## src/rtl/tick_event_scheduler.sv

```systemverilog
// -----------------------------------------------------------------------------
// tick_event_scheduler
//   Collects periodic event requests from the tick generators and serves them
//   one at a time onto the single shared transmitter. A rising tick sets a
//   pending flag. Pending flags are granted round-robin over a valid/ack
//   handshake. After each accepted grant the block waits for tx_done, with a
//   timeout. A source that ticks again before it was served raises a sticky
//   overrun flag.
//
// Ports
//   clk          in   1      system clock
//   rst          in   1      synchronous reset, active-high
//   tick         in   N_REQ  generator outputs; a rising edge of bit i requests source i
//   grant_valid  out  1      grant offered to the transmitter
//   grant_id     out  ID_W   source being granted; stable while grant_valid=1
//   grant_ack    in   1      transmitter accepts the grant (valid & ack)
//   tx_done      in   1      one-cycle pulse: current transmission finished
//   busy         out  1      1 while offering or waiting for tx_done
//   timeout_err  out  1      one-cycle pulse when the tx_done wait times out
//   overrun      out  N_REQ  sticky per-source overrun flags
//   overrun_clr  in   N_REQ  write-1-to-clear for the overrun flags
// -----------------------------------------------------------------------------
module tick_event_scheduler #(
    parameter int N_REQ   = 4,
    parameter int ID_W    = 2,
    parameter int TIMEOUT = 1000,
    parameter int CNT_W   = 10
) (
    input  logic             clk,
    input  logic             rst,
    input  logic [N_REQ-1:0] tick,
    output logic             grant_valid,
    output logic [ID_W-1:0]  grant_id,
    input  logic             grant_ack,
    input  logic             tx_done,
    output logic             busy,
    output logic             timeout_err,
    output logic [N_REQ-1:0] overrun,
    input  logic [N_REQ-1:0] overrun_clr
);

    typedef enum logic [1:0] {
        IDLE      = 2'd0,
        OFFER     = 2'd1,
        WAIT_DONE = 2'd2
    } state_t;

    state_t             state;
    logic [N_REQ-1:0]   tick_q;
    logic [N_REQ-1:0]   pending;
    logic [ID_W-1:0]    last_id;
    logic [CNT_W-1:0]   timer;

    logic [N_REQ-1:0]   rise;
    logic [N_REQ-1:0]   clr;
    logic [N_REQ-1:0]   pending_n;
    logic [N_REQ-1:0]   overrun_n;
    logic               handshake;
    logic [ID_W-1:0]    winner;

    // Round-robin pick: the pending source closest after 'last' (wrapping)
    // wins. Distance 0 is last+1, distance N_REQ-1 is last itself.
    function automatic logic [ID_W-1:0] rr_pick(input logic [N_REQ-1:0] req,
                                                 input logic [ID_W-1:0]  last);
        logic [ID_W-1:0] pick;
        int              best_d;
        int              d;
        pick   = '0;
        best_d = N_REQ;
        for (int i = 0; i < N_REQ; i++) begin
            d = (i - int'(last) - 1 + 2 * N_REQ) % N_REQ;
            if (req[i] && (d < best_d)) begin
                best_d = d;
                pick   = ID_W'(i);
            end
        end
        return pick;
    endfunction

    assign rise      = tick & ~tick_q;
    assign handshake = (state == OFFER) && grant_ack;
    assign winner    = rr_pick(pending, last_id);

    always_comb begin
        clr = '0;
        for (int i = 0; i < N_REQ; i++) begin
            if (handshake && (grant_id == ID_W'(i))) begin
                clr[i] = 1'b1;
            end
        end
    end

    // A new rise wins over the clear of the same source, and a rise on a
    // source whose request is being served in this very cycle is not an
    // overrun: the new request simply becomes the next pending one.
    assign pending_n = (pending & ~clr) | rise;
    assign overrun_n = (overrun & ~overrun_clr) | (rise & pending & ~clr);

    always_ff @(posedge clk) begin
        // tick_q follows tick even during reset, so a tick that is already
        // high when reset releases is not seen as a rising edge.
        tick_q      <= tick;
        timeout_err <= 1'b0;
        if (rst) begin
            pending     <= '0;
            overrun     <= '0;
            state       <= IDLE;
            last_id     <= ID_W'(N_REQ - 1);
            timer       <= '0;
            grant_valid <= 1'b0;
            grant_id    <= '0;
            busy        <= 1'b0;
        end else begin
            pending <= pending_n;
            overrun <= overrun_n;
            case (state)
                IDLE: begin
                    if (|pending) begin
                        grant_id    <= winner;
                        grant_valid <= 1'b1;
                        busy        <= 1'b1;
                        state       <= OFFER;
                    end
                end
                OFFER: begin
                    // grant_id is frozen here; late requests wait their turn.
                    if (grant_ack) begin
                        grant_valid <= 1'b0;
                        last_id     <= grant_id;
                        timer       <= '0;
                        state       <= WAIT_DONE;
                    end
                end
                WAIT_DONE: begin
                    timer <= timer + CNT_W'(1);
                    if (tx_done) begin
                        state <= IDLE;
                        busy  <= 1'b0;
                    end else if (timer == CNT_W'(TIMEOUT - 1)) begin
                        timeout_err <= 1'b1;
                        state       <= IDLE;
                        busy        <= 1'b0;
                    end
                end
                default: begin
                    state       <= IDLE;
                    busy        <= 1'b0;
                    grant_valid <= 1'b0;
                end
            endcase
        end
    end

endmodule

```

## config.mk

```make
export PLATFORM = asap7
export DESIGN_NAME = tick_event_scheduler
export DESIGN_NICKNAME = d
export VERILOG_FILES = /design/src/rtl/tick_event_scheduler.sv
export SDC_FILE = /design/constraint.sdc
export NUM_CORES = 1
export LEC_CHECK = 0
export BUFFER_PORTS_ARGS = -buffer_cell BUFx4_ASAP7_75t_R
export CORE_ASPECT_RATIO = 1.4
export CORE_MARGIN = 1.2
export CORE_UTILIZATION = 45
export CORNER = BC
export DETAILED_ROUTE_END_ITERATION = 10
export PLACE_DENSITY = 0.77
export SYNTH_ARGS = -nofsm -noshare
export SYNTH_HDL_FRONTEND = slang
export SYNTH_SLANG_ARGS = --single-unit
```

## constraint.sdc

```tcl
# times in ps, capacitances in fF
create_clock -name clk -period 205 [get_ports clk]
set_input_delay 10.25 -clock clk [delete_from_list [all_inputs] [get_ports clk]]
set_output_delay 10.25 -clock clk [all_outputs]
set_load 0.5 [all_outputs]
```

======== Word-level counts from Yosys, hierarchy flattened ========
Cells that the tools add are included.
operators by class
  muxes and demuxes ....................... 24
  magnitude comparators ................... 4
  equal/unequal tests ..................... 9
  $add $sub $neg .......................... 13
  bitwise logic cells ..................... 16
  reduce and logical (&&, ||, !) cells .... 24
operator list
  cell                   number
  $lt 3x32->1            3
  $mux 32                3
  $add 4x5->6 const B    4
  $and 4x4->4            5
  $pmux 10 s2            1
  $sub 3x2->4 const B    4
  $mux 2                 6
  $not 4->4              3
  $add 10x1->10 const B  1
  $eq 10x10->1 const B   1
  $mux 1                 10
  $mux 10                1
  $logic_and 1x1->1      9
  $reduce_and 3->1       3
  $or 4x4->4             2
  $reduce_or 2->1        4
  $eq 2x2->1 const B     3
  $pmux 1 s3             2
  $pmux 2 s3             1
  $reduce_and 2->1       3
  $sub 1x2->3 const A    2
  $sub 2x2->3 const A    2
  $and 1x1->1            4
  $eq 2x1->1 const B     2
  other kinds (8)        11
storage, ports and cells
  flip-flop bits (word level) ............. 31
  output and inout bits ................... 9
  logic and storage cells ................. 100
  bits of input ports ..................... 12

======== Depth between registers and ports, before layout ========
Gate-level depths: netlist of run 1.
  depth after elaboration ................. 17
  depth in mapped cells ................... 6
  gate-level depth less buffers ........... 4

======== Least setup slack after synthesis of run 1 ========
OpenSTA, ideal clock, no wires.
  path kind ............................... flip-flop to flip-flop
  start point ............................. reg timer[1]
  end point ............................... reg timer[7]
  arrival ................................. 161.1 ps
  data required time ...................... 198.0 ps
  buffers on the path ..................... 0
  cell stages (with the launch flop) ...... 5
  slack ................................... 36.9 ps
  period minus slack after synthesis ...... 168.1 ps
  library setup time ...................... 7.0 ps
  cells stage by stage .................... DFFHQNx1 -> OR3x2 -> OR5x1 -> OA211x2 -> OA21x2
on the way
  word-level cells in the longest chain between the ends .. 2
RTL lines
  item                    line  source
  from (decl)             52    logic [CNT_W-1:0] timer;
  from (signal assigned)  135   timer <= timer + CNT_W'(1);
  $add 10x1->10           135
  $pmux 10 s2             116   case (state)
Every way passes these cells.
A chain may end at the register's enable or synchronous reset.

======== Worst setup path after layout of run 1 ========
  start point ............................. reg timer[1]
  end point ............................... reg timer[8]
Same word-level chain as after synthesis.

==> results.md, run 1 <==
* Max Cap Violations at 0
* CP Data Required Time at approximately 230 ps
* CTS Buf Count at 5
* Initial Utilization at approximately 47%
* Hold slack at around 1.2 ps
* Status: complete, no violations
* Setup tns final at 0 ps
* Area grow syn2layout at 29.9%
* Distinct cells, synth at 29
* Vias in the first global route at 1,678
* Max-slew headroom at approximately four fifths
* Top sig layer: M5
* Worst path max stage delay at around 50 ps
* Critical path arrival at around 200 ps
* # IOs at 21
* Synthesis Warnings at 1
* Max Slew Vio Count at 0
* Slowest CP cell: DFFHQNx1
* WL/cell at ~1.6 um
* Final net count at around 220
* Setup crit end kind: register
* Final setup violation count at 0
* Period minus WS final at between 150 and 200 ps
* Post-DRT Antenna Nets at 0
* # rows at 29
* Pin count of the biggest net entering global routing at 22
* Dpl hpwl at between 300 and 400 um
* RSZ-0062 raised after global routing: false
* Aggregate routed wire length at 427 um
* Peak fanout along the critical path at 6
* Die height at approximately 11 um
* Gp weighted congestion at slightly above 0.5
* PwrDens at approximately 24,000 mW/mm^2
* # hold bufs at CTS at 19
* CTS resizes at 0
* Die area at 86.7 um^2
* Placed cell area at about 25 um^2
* Startpoint Class: register
* Design area at approximately 28 um^2
* WL M2 at between 100 and 150 um
* Fin util at around three fifths
* Avg Vias per Cell at between 6 and 7
* Die width at 8.22 um
* CTS tree: built
* Clk slew on worst S/H paths at 26 ps
* Skew final at about 3.2 ps
* CP startpoint: timer[1]
* Depth of the CTS H-tree at 2
* Hold path startpoint: overrun_clr[1]
* Avg Inst Size Synth at ~0.13 um^2
* First-pass GRT wire length at ~720 um
* WL M3 at between 200 and 250 um
* Dominant cell type by area after synthesis: DFFHQNx1
* GRT Total Usage at under 10%
* Final Hold Vio Count at 0
* Mapped Cells at about 170
* N_diodes at 0
* Worst slew pin tran at between 60 and 70 ps
* Post-route DRC at 0
* CTS root buf: BUFx2
* Synthesis-stage register bit count at 31
* GR Overflow Total at 0
* Share of layout cells above drive strength 1 at approximately a third
* DRT iter0 DRCs at between 40 and 50
* Seq/Total Area, Yosys at a little over two fifths
* Final period util at ~87%
* DR vias at ~1,700
* Leakage power at 16.7 nW
* Worst R2R Start: timer[1]
* Synthesized net count at around 180
* Top cells by area, synth: DFFHQNx1 42%, OR3x1 6.6%, NAND2x1 6.1%, OAI21x1 5.5%, INVx1 5.1%
* # clock sinks at 31
* Port Buffers at 20
* HP Class: in2reg
* DRT Pass-1 Iters at 2
* Core area at 45.2 um^2
* Max clock buf depth at 2
* Mapped cell area at between 20 and 25 um^2
* Critical path type: reg2reg
* Later-pin clock latency in the skew report at around 39 ps
* # Post-CTS Setup Buffers at 0
* Routed wl M4 at 39 um
* F_max at 5640 MHz
* VDD IR max at between 10 and 15 mV
* Crit-path cells: OR3x2 > OR5x1 > OR3x1 > AOI211x1
* Post-synth top area share at 42.3%
==> cells by family after synthesis <==
family / count (synthesis) / synth area share [%]
and+or+nand+nor: 64 / 28.3
AOI/OAI and AO/OA: 41 / 21.0
buffers and inverters: 32 / 7.58
DFF: 31 / 42.3
xor gates and xnor gates: 1 / 0.751
==> synth_stat cells, drive strengths merged <==
master,instances
OR4,4
OAI21,10
OR3,17
AO21,11
AO22,1
OAI22,1
OA211,8
AND3,7
AOI211,1
DFFHQN,31
NOR2,4
OR5,2
INV,26
NOR3,1
BUF,6
AND2,3
AO32,3
XNOR2,1
OR2,2
OA21,5
NAND2,15
AOI21,1
AND4,4
AND5,5
==> final timing paths <==
check / end / slack (ps) / cells past startpoint
hold reg to reg: timer[8] / 43 / 1
setup / recovery: timer[8] / 28 / 4
setup reg to reg: timer[8] / 28 / 4
hold / removal: overrun[1] / 1 / 4
==> layer usage <==
metal	track usage, %	up-vias
M1	-	680
M2	10.7	901
M3	15.2	90
M4	3.47	15
M5	1.94	0
M6	0	0
M7	0	-
==> per-stage QoR <==
stage	power, mW	setup slack [ps]	std cells
floorplan	0.339	36.9	169
global placement	0.366	33.3	243
detailed placement	0.368	30.5	243
CTS	0.653	28.1	270
global route	0.668	20.2	271
finish	0.654	27.6	271
==> worst max-delay path, delay by kind of cell (launching register included) <==
kind | cells | cell delay, ps
simple gates | 3 | 104
flops | 1 | 50
compound gates | 1 | 11
==> layout by cell type, fill, tap and decap left out, drive strengths merged <==
master  synthesis  layout
OAI21          10      10
AND4            4       4
XNOR2           1       1
OR4             4       4
NOR3            1       1
DFFHQN         31      31
INV            26      26
OR3            17      17
OR5             2       2
NOR2            4       4
AND3            7       7
OR2             2       2
OA21            5       5
NAND2          15      15
AO32            3       3
AOI21           1       1
OA211           8       8
BUF             6      50
AO21           11      11
AND5            5       5
AO22            1       1
AOI211          1       1
OAI22           1       1
AND2            3       3
==> sequential cells by signal, indices dropped and copies added (netlist names) <==
signal / count
last_id: 2
grant_valid: 1
pending: 4
grant_id: 2
tick_q: 4
state: 2
timer: 10
timeout_err: 1
busy: 1
overrun: 4
==> power by group <==
group	internal (mW)	switching, mW	leakage [nW]	total (mW)
Clock	0.195	0.0905	1.36	0.286
Sequential	0.246	0.0166	4.93	0.262
Combinational	0.0565	0.0495	10.4	0.106
Total	0.497	0.157	16.7	0.654
==> cell type report <==
class,count,area (um^2)
Fill cell,213,17.5
Multi-Input combinational cell,106,10.7
Sequential cell,31,9.04
Timing Repair Buffer,42,3.67
Tap cell,58,1.69
Clock buffer,8,1.47
Inverter,26,1.17
Power figures use the tool's default switching activity.
==> run 2: changes to the inputs <==
Settings changed: CORE_UTILIZATION 45 to 57, PLACE_DENSITY 0.77 to 0.91.
==> results.md, run 2 (synthesized netlist as in run 1, its figures left out) <==
* Most frequent cells in the layout: 31 x DFFHQNx1, 25 x INVx1, 24 x BUFx2 (was 31 x DFFHQNx1, 25 x INVx1, 25 x BUFx2)
* Port Buffers at 20 (unchanged)
* Clk slew on worst S/H paths at 23 ps (was 26 ps)
* Clock share of power at 30.6% (was 43.7%)
* Aggregate routed wire length at 450 um (was 427 um)
* # rows at 26 (was 29)
* Max clock buf depth at 2 (unchanged)
* DRT Pass-1 Iters at 4 (was 2)
* Share of total power in sequential cells at 49.3% (was 40.1%)
* Final net count at 223 (was 224)
* Skew final at 3.06 ps (was 3.17 ps)
* Pint at 0.382 mW (was 0.497 mW)
* Max-slew headroom at 80.1% (was 79.3%)
* M4 global-route usage at 3.59% (was 3.47%)
* First-pass GRT wire length at 752 um (was 715 um)
* CTS Buf Count at 5 (unchanged)
* CTS resizes at 0 (unchanged)
* Avg Vias per Cell at 6.59 (was 6.22)
* Commonest non-fill, non-tap cell in the layout: DFFHQNx1 (unchanged)
* Setup WS post-layout at 27.4 ps (was 27.6 ps)
* PwrDens at 19,900 mW/mm^2 (was 23,600 mW/mm^2)
* Final setup violation count at 0 (unchanged)
* Period minus WS final at 178 ps (was 177 ps)
* Top reg by flops: timer (unchanged)
* CP Data Required Time at 231 ps (was 232 ps)
* GRT Total Usage at 8.06% (was 6.50%)
* P_sw at 0.152 mW (was 0.157 mW)
* Die height at 9.64 um (was 10.5 um)
* Post-DRT Antenna Nets at 0 (unchanged)
* RSZ-0062 raised after global routing: false (unchanged)
* Final Hold Vio Count at 0 (unchanged)
* Dpl hpwl at 308 um (was 303 um)
* Max Cap Violations at 0 (unchanged)
* CTS tree: built (unchanged)
* Hold slack at 1.61 ps (was 1.20 ps)
* Max reg flops at 10 (unchanged)
* Setup tns final at 0 ps (unchanged)
* Max Slew Vio Count at 0 (unchanged)
* Die width at 7.57 um (was 8.22 um)
* DRT iter0 DRCs at 62 (was 45)
* Later-pin clock latency in the skew report at 38 ps (was 39 ps)
* Peak fanout along the critical path at 6 (unchanged)
* Status: complete, no violations (unchanged)
* WL/cell at 1.70 um (was 1.58 um)
* Gp weighted congestion at 0.511 (was 0.513)
* Comb power frac at 20.0% (was 16.2%)
* Post-route DRC at 0 (unchanged)
* Area grow syn2layout at 25.5% (was 29.9%)
* Switching Share at 28.4% (was 24.0%)
* N_diodes at 0 (unchanged)
* F_max at 5630 MHz (was 5640 MHz)
* Depth of the CTS H-tree at 2 (unchanged)
* Initial Utilization at 59.9% (was 47.2%)
* Critical path arrival at 204 ps (about the same)
* Global-route M2 utilization at 14.9% (was 10.7%)
* Die area at 73.0 um^2 (was 86.7 um^2)
* CTS root buf: BUFx2 (unchanged)
* GR Overflow Total at 0 (unchanged)
* Fin util at 75.2% (was 61.3%)
* VDD IR max at 7.65 mV (was 14.8 mV)
* Leakage power at 15.9 nW (was 16.7 nW)
* HP Class: in2reg (unchanged)
* Core area at 35.6 um^2 (was 45.2 um^2)
* Pin count of the biggest net entering global routing at 22 (unchanged)
* Worst slew pin tran at 63.6 ps (was 66.1 ps)
* # IOs at 21 (unchanged)
* Busiest grt layer: M3 (unchanged)
* # Post-CTS Setup Buffers at 0 (unchanged)
* GRT M3 Usage at 18.1% (was 15.2%)
* Place WS at 30.3 ps (was 30.5 ps)
* Critical path type: reg2reg (unchanged)
* Setup crit end kind: register (unchanged)
* Vias in the first global route at 1,657 (was 1,678)
* Startpoint Class: register (unchanged)
* DR vias at 1,740 (was 1,686)
* Share of layout cells above drive strength 1 at 34.0% (was 34.3%)
* # clock sinks at 31 (unchanged)
* Final period util at 86.6% (was 86.5%)
==> run 2: cell types whose count changed in the layout (fill, tap and decap cells not counted), sizes merged <==
cell / delta
BUF: -2
INV: +1
==> run 2: through the flow <==
step           cells  area [um^2]  total power, mW
6_report         264         26.8            0.533
5_1_grt          264         26.8            0.544
3_5_place_dp     237         24.6            0.368
3_3_place_gp     237         24.6            0.365
2_1_floorplan    169         21.3            0.339
4_1_cts          263         26.7            0.530
==> run 2: critical path: stages (launching register included) <==
cell	delay [ps]
DFFHQNx1	50
OR3x2	35
OR5x1	44
OR3x1	25
AOI211x1	11
==> run 2: repair_timing <==
action | in CTS | in global routing
setup endpoints to repair | 0 | 0
hold endpoints to repair | 16 | 1
hold buffers | 18 | 1
==> run 2: layer usage <==
metal / share of wire [%] / wire length [um]
M6: 0 / 0
M4: 11 / 50
M7: 0 / 0
M3: 54 / 243
M5: 2.2 / 10
M2: 32 / 145
==> run 2: power groups by stage <==
stage	sequential, mW	combinational, mW	clock [mW]
final	0.263	0.107	0.163
after CTS	0.262	0.104	0.163
after global routing	0.264	0.111	0.170
after detailed placement	0.271	0.0970	0
after floorplan	0.268	0.0719	0
after global placement	0.271	0.0946	0
==> run 2: final cells by class <==
type / count / area (um^2)
multi-input cells: 106 / 10.7
fillers: 142 / 8.84
flip-flops and latches: 31 / 9.04
repair buffers: 41 / 3.60
well taps: 52 / 1.52
inverters: 26 / 1.17
clock inverters: 1 / 0.0729
clock buffers: 7 / 0.714
==> run 2: final timing paths <==
path                                startpoint    endpoint  slack [ps]  cells after the start
worst max-delay path                  timer[1]    timer[8]          27                      4
worst min-delay path            overrun_clr[1]  overrun[1]           2                      4
worst max register to register        timer[1]    timer[8]          27                      4
worst min register to register        timer[8]    timer[8]          41                      1
